`src/rtl/demux32_8_pkg.sv`:
```
// Shared definitions for the byte-lane link packer/unpacker pair.
package demux32_8_pkg;

    localparam int unsigned BYTE_W         = 8;
    localparam int unsigned BYTES_PER_WORD = 4;
    localparam int unsigned WORD_W         = BYTE_W * BYTES_PER_WORD;
    localparam int unsigned CNT_W          = 2;

    typedef enum logic {
        IDLE = 1'b0,
        SEND = 1'b1
    } state_t;

    // Byte at stream position idx (0 = first on the wire) for the chosen order.
    function automatic logic [BYTE_W-1:0] byte_sel(
        input logic [WORD_W-1:0] word,
        input logic [CNT_W-1:0]  idx,
        input logic              msb_first
    );
        logic [CNT_W-1:0] pos;
        pos = msb_first ? (CNT_W'(BYTES_PER_WORD - 1) - idx) : idx;
        return word[32'(pos) * BYTE_W +: BYTE_W];
    endfunction

endpackage

```
`src/rtl/demux32_8_word_hold_reg.sv`:
```
// One-entry word holding register with load/take and an occupancy flag.
module demux32_8_word_hold_reg
    import demux32_8_pkg::*;
#(
    parameter int unsigned W = WORD_W
) (
    input  logic         clk_4f,
    input  logic         reset_L,
    input  logic         load,
    input  logic         take,
    input  logic [W-1:0] d,
    output logic [W-1:0] q,
    output logic         hold_valid
);

    // Load wins over take; the owner never asserts both in one cycle.
    always_ff @(posedge clk_4f) begin
        if (!reset_L) begin
            q          <= '0;
            hold_valid <= 1'b0;
        end else if (load) begin
            q          <= d;
            hold_valid <= 1'b1;
        end else if (take) begin
            hold_valid <= 1'b0;
        end
    end

endmodule

```
`src/rtl/demux32_8.sv`:
```
// Word-to-byte unpacker: emits four bytes per accepted word on clk_4f with a
// one-word holding register so back-to-back words stream without gaps.
module demux32_8 #(
    parameter int unsigned WORD_W    = 32,
    parameter int unsigned BYTE_W    = 8,
    parameter int unsigned MSB_FIRST = 1
) (
    input  logic              clk_4f,
    input  logic              reset_L,
    input  logic [WORD_W-1:0] data_in,
    input  logic              valid_in,
    output logic              ready_out,
    output logic [BYTE_W-1:0] data_out,
    output logic              valid_out
);
    import demux32_8_pkg::state_t;
    import demux32_8_pkg::IDLE;
    import demux32_8_pkg::SEND;
    import demux32_8_pkg::byte_sel;

    localparam logic [1:0] LAST_IDX = 2'd3;

    if (WORD_W != demux32_8_pkg::WORD_W || BYTE_W != demux32_8_pkg::BYTE_W) begin : g_width_check
        $error("demux32_8 supports only 32-bit words of 8-bit bytes");
    end

    state_t            state;
    logic [1:0]        cnt;
    logic [WORD_W-1:0] cur_word;
    logic [WORD_W-1:0] hold_q;
    logic              hold_valid;
    logic              accept;
    logic              last_byte;
    logic              hold_load;
    logic              hold_take;
    logic              msb_first;

    assign msb_first = (MSB_FIRST != 0);
    assign ready_out = reset_L && !hold_valid;
    assign accept    = valid_in && ready_out;
    assign last_byte = (state == SEND) && (cnt == LAST_IDX);
    // A word arriving mid-word parks in the hold register; at the last byte it bypasses.
    assign hold_load = accept && (state == SEND) && !last_byte;
    assign hold_take = last_byte && hold_valid;

    demux32_8_word_hold_reg #(
        .W(WORD_W)
    ) u_hold (
        .clk_4f    (clk_4f),
        .reset_L   (reset_L),
        .load      (hold_load),
        .take      (hold_take),
        .d         (data_in),
        .q         (hold_q),
        .hold_valid(hold_valid)
    );

    always_ff @(posedge clk_4f) begin
        if (!reset_L) begin
            state     <= IDLE;
            cnt       <= 2'd0;
            cur_word  <= '0;
            data_out  <= '0;
            valid_out <= 1'b0;
        end else begin
            case (state)
                IDLE: begin
                    if (accept) begin
                        cur_word  <= data_in;
                        data_out  <= byte_sel(data_in, 2'd0, msb_first);
                        valid_out <= 1'b1;
                        cnt       <= 2'd0;
                        state     <= SEND;
                    end
                end
                SEND: begin
                    if (!last_byte) begin
                        cnt      <= cnt + 2'd1;
                        data_out <= byte_sel(cur_word, cnt + 2'd1, msb_first);
                    end else if (hold_valid) begin
                        cur_word <= hold_q;
                        data_out <= byte_sel(hold_q, 2'd0, msb_first);
                        cnt      <= 2'd0;
                    end else if (accept) begin
                        cur_word <= data_in;
                        data_out <= byte_sel(data_in, 2'd0, msb_first);
                        cnt      <= 2'd0;
                    end else begin
                        data_out  <= '0;
                        valid_out <= 1'b0;
                        cnt       <= 2'd0;
                        state     <= IDLE;
                    end
                end
            endcase
        end
    end

endmodule

```
`config.mk`:
```
export PLATFORM = asap7
export DESIGN_NAME = demux32_8
export DESIGN_NICKNAME = d
export VERILOG_FILES = /design/src/rtl/demux32_8_pkg.sv /design/src/rtl/demux32_8_word_hold_reg.sv /design/src/rtl/demux32_8.sv
export SDC_FILE = /design/constraint.sdc
export NUM_CORES = 1
export LEC_CHECK = 0
export BUFFER_PORTS_ARGS = -buffer_cell BUFx4_ASAP7_75t_R
export CAP_MARGIN = 20
export CORE_MARGIN = 2.5
export CORE_UTILIZATION = 55
export CORNER = WC
export CTS_CLUSTER_DIAMETER = 50
export CTS_CLUSTER_SIZE = 40
export DETAILED_ROUTE_END_ITERATION = 6
export PLACE_DENSITY = 0.77
export SLEW_MARGIN = 10
export SYNTH_ARGS = -nofsm -noshare
export SYNTH_HDL_FRONTEND = slang
export SYNTH_SLANG_ARGS = --single-unit
```
`constraint.sdc`:
```
# times in ps, capacitances in fF
create_clock -name clk_4f -period 440 [get_ports clk_4f]
set_input_delay 88 -clock clk_4f [delete_from_list [all_inputs] [get_ports clk_4f]]
set_output_delay 88 -clock clk_4f [all_outputs]
set_load 5 [all_outputs]
```
### Yosys cells after proc, flatten, opt, wreduce, memory -nomap -nowiden

Index checks and enable logic that the tools add are counted.

* word-level logic and storage cells: 49
* flip-flop bits (word level): 77

* shift-type cells: 1
* reduce and logical (&&, ||, !) cells: 10
* add/sub/neg operators: 2
* mux-type cells: 23
* bitwise gates (word level): 1
* equal/unequal tests: 5

Operator list (number)
* 2-to-1 mux 32 bit: 3
* case mux 32 bit (2 select lines): 1
* 2-to-1 mux 8 bit: 4
* variable part select 32 x 6 -> 8 bit: 1
* case mux 8 bit (2 select lines): 1
* 2-to-1 mux 1 bit: 9
* logical AND 1 bit: 6
* != test 2 bit, second input constant: 3
* 2-to-1 mux 2 bit: 2
* case mux 1 bit (2 select lines): 2
* case mux 2 bit (2 select lines): 1
* AND reduction 4 bit: 1
* adder 2 x 1 -> 2 bit, second input constant: 1
* == test 2 bit, second input constant: 1
* logical NOT 1 bit: 2
* != test 2 x 1 -> 1 bit, second input constant: 1
* nonzero test 2 bit: 1
* subtractor 2 bit, first input constant: 1
* NOT 1 bit: 1

### Longest topological paths before layout

Gate-level depths: netlist (run 1).

* depth in word-level cells: 7
* depth in mapped cells: 8
* depth with buffers taken out: 4

### Modules after synthesis

A second synthesis (run 1) with hierarchy kept.

* cell total of the unflattened synthesis: 453
* area, all modules: 56.483 um2

By module, submodules not included
* demux32_8: area an instance 34.788 um2, cells an instance 279, times used 1
* demux32_8_word_hold_reg: area an instance 21.695 um2, cells an instance 174, times used 1

### Worst setup path before layout (run 1)

No wires, ideal clock.

* path kind: input to register
* start point: in valid_in
* end point: reg u_hold.q[12]
* setup slack: 46.2 ps
* stages: 8
* data arrival time: 366.3 ps
* cells stage by stage: BUFx2 -> NAND3x1 -> OR3x1 -> BUFx3 -> BUFx3 -> NAND2x1 -> OA211x2 -> BUFx2

* longest elaborated chain between the ends: 3

RTL lines
* start, declared: RTL line demux32_8.sv:11 `input logic valid_in,`
* logical AND 1 bit: RTL line demux32_8.sv:40 `assign accept = valid_in && ready_out;`
* logical AND 1 bit (2 in series): RTL line demux32_8.sv:43 `assign hold_load = accept && (state == SEND) && !last_byte;`
* end signal, assigned: RTL line demux32_8_word_hold_reg.sv:19 `q <= '0;`
* end signal, assigned: RTL line demux32_8_word_hold_reg.sv:22 `q <= d;`
* end, declared: RTL line demux32_8_word_hold_reg.sv:12 `output logic [W-1:0] q,`

No other way between the ends.
A chain may end at the register's enable or synchronous reset.

### Worst setup path after layout (run 1)

* start point: reg u_hold.hold_valid
* end point: out ready_out

* longest elaborated chain between the ends: 2

RTL lines
* start, declared: RTL line demux32_8_word_hold_reg.sv:13 `output logic hold_valid`
* start signal, assigned: RTL line demux32_8_word_hold_reg.sv:20 `hold_valid <= 1'b0;`
* start signal, assigned: RTL line demux32_8_word_hold_reg.sv:23 `hold_valid <= 1'b1;`
* start signal, assigned: RTL line demux32_8_word_hold_reg.sv:25 `hold_valid <= 1'b0;`
* logical NOT 1 bit: RTL line demux32_8.sv:39 `assign ready_out = reset_L && !hold_valid;`
* logical AND 1 bit: RTL line demux32_8.sv:39
* end, declared: RTL line demux32_8.sv:12 `output logic ready_out,`

No other way between the ends.

==> results of run 1 <==
[cells by family after synthesis]
logic type             Yosys count  synth area share
AOI/OAI and AO/OA              139             0.309
buffers and inverters          156             0.189
DFF                             69             0.372
and+or+nand+nor                 79             0.130
[layout make-up]
| cell class | instances | share of cell area |
|---|---|---|
| multi-input cells | 218 | 0.425 |
| well taps | 70 | 0.0366 |
| clock buffers | 15 | 0.0243 |
| inverters | 62 | 0.0486 |
| repair buffers | 62 | 0.105 |
| flip-flops and latches | 69 | 0.361 |
[final timing paths]
path | end | slack [ps] | start
min | u_hold.q[22]$_SDFFE_PN0P_ | 47 | data_in[22]
max | ready_out | 19 | u_hold.hold_valid$_SDFFE_PN0P_
min reg2reg | cur_word[5]$_SDFFE_PN0P_ | 86 | cur_word[5]$_SDFFE_PN0P_
max reg2reg | cur_word[8]$_SDFFE_PN0P_ | 36 | state$_SDFF_PN0_
[flip-flops by register name (all words and copies together), names as in the netlist]
name	flops
u_hold.hold_valid	1
data_out	8
u_hold.q	32
cnt	2
valid_out	1
state	1
cur_word	24
[layout by cell type (no fill, tap or decap), types with 3 or more instances in the layout]
cell,instances
NAND2x1,59
OA21x2,16
AND3x1,10
BUFx4,44
BUFx4f,3
AO221x1,15
INVx1,62
BUFx2,28
AO21x1,10
OR3x1,3
AO32x1,8
AOI211x1,9
AOI21x1,3
DFFHQNx1,68
OA211x2,75
[critical path, stage by stage (launching register included)]
cell,delay (ps)
DFFHQNx2,122
AND2x2,60
BUFx4,55
[through the flow]
step	instance area [µm²]	std cells	util	worst slack [ps]	power [µW]
2_1_floorplan	54.1	443	-	46.2	222
3_3_place_gp	54.3	479	0.585	40.4	228
3_5_place_dp	54.3	479	0.585	35.4	228
4_1_cts	55.7	494	0.600	0.963	308
5_1_grt	55.8	496	0.601	4.66	316
6_report	55.8	496	0.601	19.0	307
[routing by layer]
metal	vias up	routed length, µm	global-route usage
M7	-	0	0
M6	0	0	0
M5	0	31	0.0188
M4	31	80	0.0204
M3	157	423	0.0894
M2	1844	393	0.116
M1	1418	-	-
[repair_timing]
action                     in CTS  in global routing
setup buffers                   0                  2
gates resized for setup         0                  1
hold buffers                    0                  0
setup endpoints to repair       0                  1
[power by group through the flow]
stage | logic, µW | registers, µW | clock network, µW
2_1_floorplan | 53.4 | 169 | 0
3_3_place_gp | 57.7 | 170 | 0
3_5_place_dp | 58.2 | 170 | 0
4_1_cts | 58.4 | 164 | 85.9
5_1_grt | 61.4 | 165 | 89.8
6_report | 58.2 | 164 | 84.4
==> metrics.md, run 1 <==
| Metric | Value |
|---|---|
| Max-slew headroom at the worst pin | `0.477` |
| WHS Path Cells | `2` |
| Sw power | `80.8 µW` |
| Most used DFF post-synth | `DFFHQNx1` |
| Synth top area share | `0.372` |
| Ys async rst share | `0` |
| Slew @ Worst Pin | `167 ps` |
| Comb power frac | `0.190` |
| Clk root buf | `BUFx2` |
| Total grt overflow | `0` |
| Cell row count | `35` |
| Fillers | `522` |
| Clock Pin Slew Worst Setup and Hold Paths | `53 ps` |
| Cell taking the most area after synthesis | `DFFHQNx1` |
| Gr usage total | `0.0500` |
| Die Area | `222 µm²` |
| Type of the worst setup path | `reg2out` |
| Routed WL | `929 µm` |
| Nature of the critical path endpoint | `primary output` |
| Antenna-violating nets left | `0` |
| Avg Vias per Cell | `6.96` |
| Fin. Hold Viols | `0` |
| Core ar. | `92.9 µm²` |
| WP data required | `352 ps` |
| First-pass GRT wire length | `1490 µm` |
| Antenna diodes | `0` |
| WHS | `46.6 ps` |
| HPWL after detailed placement | `676 µm` |
| H-tree lvl count | `3` |
| Sequential area share after synthesis | `0.372` |
| Die Ht | `14.9 µm` |
| PwrDens | `5490 nW/µm²` |
| Switching Share | `0.263` |
| Initial Util | `0.582` |
| Worst skew pair latency | `95 ps` |
| Ratio of cells with drive above 1 in the final layout | `0.408` |
| WP data arrival | `333 ps` |
| Unrepaired setup endpoints after global routing | `no` |
| Cell internal pwr | `225 µW` |
| Mapped Nets | `478` |
| Starting DRT DRC Count | `116` |
| Nets | `457` |
| Clock Power Share | `0.275` |
| Setup TNS | `0 ps` |
| Inserted Clock Buffers | `9` |
| Fin crit period | `421 ps` |
| Synthesized area per cell | `0.122 µm²` |
| Startpoint Class | `flop` |
| Seq pwr share | `0.535` |
| IO buf count | `44` |
| CP Max Fanout | `9` |
| Outcome | `complete, no violations` |
| Area contributors post-synth | `DFFHQNx1 (37%), OA211x2 (16%), BUFx2 (9.6%)` |
| Most common cell in the netlist | `OA211x2` |
| Longest Clk Path Bufs | `2` |
| Max cap viols | `0` |
| #FFs+latches synth | `69` |
| Setup violations, final | `0` |
| Most instantiated cells after synthesis | `OA211x2 (75), BUFx2 (71), DFFHQNx1 (69), INVx1 (62), NAND2x1 (59)` |
| Leakage power | `0.682 µW` |
| Synthesis-to-layout area growth | `3.29%` |
| Fmax | `2380 MHz` |
| Tcrit/Tclk final | `0.957` |
| Pin count of the biggest net entering global routing | `40` |
| DR WL/cell | `1.87 µm` |
| Max-slew violations | `0` |
| Worst min path class | `in2reg` |
| GPL Wtd Cong | `0.527` |
| Worst reg2reg path depth | `4` |
| First-pass DRT Iterations | `4` |
| Die X | `14.9 µm` |
| Peak supply drop | `0.00197 V` |
| Via Count | `3450` |
| Multi-input gate area | `23.8 µm²` |
| # IOs | `45` |
| CTS tree | `built` |
| Mapped cell area | `54.1 µm²` |
| Register area | `20.1 µm²` |
| Syn Inst Count | `443` |
| Vias in the first global route | `3142` |
| CTS Sinks | `69` |
| Worst Skew | `10.3 ps` |
| Yosys warns | `1` |
| Post-synth cell types | `23` |
| Residual DRC count | `0` |
No activity file was read; power rests on OpenSTA's default activity.
==> run 2, diff against run 1 <==
- CORE_MARGIN: 2.5 -> unset
==> metrics.md, run 2 (same netlist as run 1, synthesis figures left out) <==
| Metric | Value |
|---|---|
| HPWL after detailed placement | `609 µm` |
| Hold Crit Endpoint | `u_hold.hold_valid$_SDFFE_PN0P_` |
| Max-slew violations | `0` |
| Type of the worst setup path | `reg2reg` |
| Pin count of the biggest net entering global routing | `37` |
| Antenna-violating nets left | `0` |
| WHS Path Cells | `2` |
| First-pass DRT Iterations | `4` |
| Slew @ Worst Pin | `191 ps` |
| Most frequent cells in the layout | `OA211x2 (75), DFFHQNx1 (68), INVx1 (62), NAND2x1 (59), BUFx4 (44)` |
| CP Max Fanout | `24` |
| Max-slew headroom at the worst pin | `0.403` |
| Nature of the critical path endpoint | `flop` |
| Unrepaired setup endpoints after global routing | `no` |
| Worst skew pair latency | `99 ps` |
| PwrDens | `6100 nW/µm²` |
| Clock Pin Slew Worst Setup and Hold Paths | `55 ps` |
| Max cap viols | `0` |
| Fmax | `2440 MHz` |
| Cell row count | `36` |
| Fin. Hold Viols | `0` |
| Worst reg2reg path endpoint | `cur_word[5]$_SDFFE_PN0P_` |
| IO buf count | `44` |
| Finished Layout Cells | `497` |
| Fillers | `545` |
| Synthesis-to-layout area growth | `4.85%` |
| Setup violations, final | `0` |
| WP data required | `507 ps` |
| H-tree lvl count | `3` |
| Reg2reg setup slack | `31 ps` |
| Post-CTS Hold Buffers | `0` |
| CTS Sinks | `69` |
| Startpoint of the worst hold path | `reset_L` |
| # IOs | `45` |
| Outcome | `complete, no violations` |
| Starting DRT DRC Count | `118` |
| RR Startpoint | `u_hold.hold_valid$_SDFFE_PN0P_` |
| Avg Vias per Cell | `6.98` |
| Antenna diodes | `0` |
| Top Registers | `u_hold.q: 32 flops, cur_word: 24 flops, data_out: 8 flops` |
| Pre-CTS worst setup slack | `31.2 ps` |
| Residual DRC count | `0` |
| Most flop-heavy register | `u_hold.q` |
| DR WL/cell | `1.73 µm` |
| Peak supply drop | `0.00259 V` |
| Commonest non-fill, non-tap cell in the layout | `OA211x2` |
| Max reg flops | `32` |
| First-pass GRT wire length | `1430 µm` |
| Initial Util | `0.563` |
| Setup TNS | `0 ps` |
| Routed WL | `862 µm` |
| Tcrit/Tclk final | `0.930` |
| Fin worst setup slack | `31.0 ps` |
| WP data arrival | `476 ps` |
| Inserted Clock Buffers | `9` |
| Longest Clk Path Bufs | `2` |
| Worst Skew | `12.3 ps` |
| Leakage power | `0.704 µW` |
| Fin crit period | `409 ps` |
| Clk root buf | `BUFx2` |
| CTS tree | `built` |
| Die Area | `142 µm²` |
| Vias in the first global route | `3211` |
| Worst min path class | `in2reg` |
| Gr usage total | `0.0781` |
| Placed cells | `479` |
| Die X | `11.9 µm` |
| Core ar. | `96.1 µm²` |
| GPL Wtd Cong | `0.566` |
| Worst reg2reg path depth | `5` |
| Nets | `455` |
| Die Ht | `11.9 µm` |
| Total grt overflow | `0` |
| Ratio of cells with drive above 1 in the final layout | `0.407` |
| Startpoint Class | `flop` |
| Via Count | `3467` |
run 2: cell types whose count changed in the layout (fill, tap and decap cells not counted), sizes merged:
cell  before  now
INV       62   64
BUF       77   74
run 2: report_power, final:
part / total (µW) / switching [µW] / internal, µW
clock network: 124 / 53.4 / 70.3
registers: 164 / 5.93 / 158
logic: 58.4 / 27.0 / 31.0
run 2: metal layers:
layer / track usage / wire [µm] / vias up
M1: - / - / 1415
M2: 0.171 / 337 / 1844
M3: 0.156 / 413 / 176
M4: 0.0269 / 81 / 32
M5: 0.0267 / 29 / 0
M6: 0 / 0 / 0
M7: 0 / 0 / -
run 2: worst max path at each step:
| stage | start | endpoint | slack, ps | cells after the start |
|---|---|---|---|---|
| floorplan | valid_in | u_hold.q[12]$_SDFFE_PN0P_ | 46 | 8 |
| global placement | valid_in | cur_word[2]$_SDFFE_PN0P_ | 40 | 5 |
| detailed placement | valid_in | cur_word[5]$_SDFFE_PN0P_ | 31 | 5 |
| CTS | u_hold.hold_valid$_SDFFE_PN0P_ | ready_out | 3 | 2 |
| global route | state$_SDFF_PN0_ | cur_word[5]$_SDFFE_PN0P_ | 19 | 5 |
| finish | u_hold.hold_valid$_SDFFE_PN0P_ | cur_word[5]$_SDFFE_PN0P_ | 31 | 5 |
run 2: cell type report:
cell class                 instances  area, µm²  share of cell area
timing repair buffer              60       5.80               0.102
sequential                        69       20.1               0.355
multi-input combinational        218       23.8               0.419
clock buffer                      14       2.01              0.0355
tap                               72       2.10              0.0370
clock inverter                     2      0.175             0.00309
inverter                          62       2.71              0.0478
run 2: worst max-delay path, stage by stage (launching register included):
cell and delay (ps):
DFFHQNx2 106, BUFx6f 39, AND3x1 39, OA22x2 87, OA211x2 81, AOI211x1 25
run 2: per-stage QoR:
stage,cell area (µm²),utilization,power (µW),hold slack (ps)
2_1_floorplan,54.1,-,222,82.5
3_3_place_gp,54.3,0.565,227,86.1
3_5_place_dp,54.3,0.565,228,87.0
4_1_cts,56.5,0.588,346,29.2
5_1_grt,56.7,0.590,355,21.0
6_report,56.7,0.590,346,29.0
run 2: timing repair:
item / CTS / global route
setup buffers: 0 / 2
gates resized for setup: 0 / 1
endpoints found under the setup margin: 0 / 1
==> run 3, diff against run 2 <==
- CORE_UTILIZATION: 55 -> 59
- PLACE_DENSITY: 0.77 -> 0.82
==> metrics.md, run 3 (same netlist as run 1, synthesis figures left out) <==
| Metric | Value |
|---|---|
| Fin. Hold Viols | `0` |
| Tcrit/Tclk final | `0.947` |
| CTS tree | `built` |
| First-pass GRT wire length | `1440 µm` |
| Via Count | `3511` |
| # IOs | `45` |
| Die Area | `134 µm²` |
| Synthesis-to-layout area growth | `3.53%` |
| Nets | `454` |
| M3 routed WL | `410 µm` |
| Die Ht | `11.6 µm` |
| Top Registers | `u_hold.q: 32 flops, cur_word: 24 flops, data_out: 8 flops` |
| Vias in the first global route | `3267` |
| Most frequent cells in the layout | `OA211x2 (75), DFFHQNx1 (69), INVx1 (62), NAND2x1 (59), BUFx4 (44)` |
| Startpoint of the worst hold path | `data_in[1]` |
| Top Layer Used | `M5` |
| Antenna diodes | `0` |
| Outcome | `complete, no violations` |
| Unrepaired setup endpoints after global routing | `no` |
| Pin count of the biggest net entering global routing | `60` |
| GPL Wtd Cong | `0.560` |
| Critical-path cell list | `BUFx2, AND2x2, BUFx4` |
| M2 WL | `353 µm` |
| Antenna-violating nets left | `0` |
| Final Instance Area | `56.0 µm²` |
| Fmax | `2400 MHz` |
| Peak supply drop | `0.00269 V` |
| Core ar. | `89.8 µm²` |
| WHS Path Cells | `2` |
| Multi-input gate area | `23.8 µm²` |
| Crit path largest cell delay | `89 ps` |
| Commonest non-fill, non-tap cell in the layout | `OA211x2` |
| Ratio of cells with drive above 1 in the final layout | `0.403` |
| Max-slew headroom at the worst pin | `0.490` |
| H-tree lvl count | `3` |
| Slew @ Worst Pin | `163 ps` |
| Worst reg2reg path depth | `5` |
| Type of the worst setup path | `reg2out` |
| Pre-CTS worst setup slack | `36.1 ps` |
| Worst min path class | `in2reg` |
| WP data required | `352 ps` |
| WP data arrival | `329 ps` |
| Fin worst setup slack | `23.1 ps` |
| Setup TNS | `0 ps` |
| RR Startpoint | `u_hold.hold_valid$_SDFFE_PN0P_` |
| Nature of the critical path endpoint | `primary output` |
| Residual DRC count | `0` |
| Leakage power | `0.687 µW` |
| Fin crit period | `417 ps` |
| Inserted Clock Buffers | `9` |
| IO buf count | `44` |
| PwrDens | `5700 nW/µm²` |
| Routed WL | `861 µm` |
| Gr usage total | `0.0816` |
| Cell row count | `35` |
| Total grt overflow | `0` |
| CP Max Fanout | `9` |
| Setup violations, final | `0` |
| Longest Clk Path Bufs | `2` |
| DR WL/cell | `1.74 µm` |
| Fillers | `483` |
| Post-DP Area | `54.3 µm²` |
| Register area | `20.1 µm²` |
| Max-slew violations | `0` |
| Initial Util | `0.602` |
| Max cap viols | `0` |
| Routed wl M4 | `72 µm` |
| Post-CTS Hold Buffers | `0` |
| Worst Skew | `10.7 ps` |
| WHS | `41.8 ps` |
| Starting DRT DRC Count | `113` |
| Crit path from | `u_hold.hold_valid$_SDFFE_PN0P_` |
| Worst skew pair latency | `99 ps` |
| Startpoint Class | `flop` |
| Clk root buf | `BUFx2` |
| Max reg flops | `32` |
| Highest-delay cell along the critical path | `DFFHQNx1` |
| Clock Pin Slew Worst Setup and Hold Paths | `59 ps` |
| Fin util | `0.623` |
| Avg Vias per Cell | `7.11` |
| First-pass DRT Iterations | `4` |
| HPWL after detailed placement | `601 µm` |
| CTS Sinks | `69` |
| Most flop-heavy register | `u_hold.q` |
| Die X | `11.6 µm` |
-- run 3: final timing paths --
kind	slack (ps)	to
worst max-delay path	23	ready_out
worst min-delay path	42	u_hold.q[1]$_SDFFE_PN0P_
worst max register to register	42	cur_word[4]$_SDFFE_PN0P_
worst min register to register	85	cur_word[0]$_SDFFE_PN0P_
-- run 3: stage by stage --
step,instances,total power (µW)
after detailed placement,477,228
final,494,319
after global routing,494,328
after floorplan,443,222
after global placement,477,228
after CTS,494,320
-- run 3: critical path: cells and delay by family, from the launching register on --
kind	cells	cell delay (ps)
buf+inv	2	96
flops	1	89
simple gates	1	46
-- run 3: final cells by class --
type / count / share of cell area
tap: 70 / 0.0365
clock buffer: 14 / 0.0263
inverter: 62 / 0.0485
clock inverter: 2 / 0.00260
multi-input combinational: 218 / 0.424
timing repair buffer: 59 / 0.102
sequential: 69 / 0.359
-- run 3: metal layers --
layer	vias to the layer above	track usage
M2	1903	0.185
M3	162	0.155
M7	-	0
M1	1413	-
M6	0	0
M4	33	0.0276
M5	0	0.0333
-- run 3: power breakdown --
group	internal, µW	total [µW]	switching, µW
Clock	45.2	96.8	51.6
Combinational	30.9	58.5	27.1
Sequential	158	164	5.76
Total	234	319	84.5
-- run 3: timing repair --
item | 4_1_cts | 5_1_grt
setup buffers | 1 | 0
setup endpoints to repair | 1 | 0
endpoints found under the hold margin | 0 | 0
resized for setup | 0 | 0
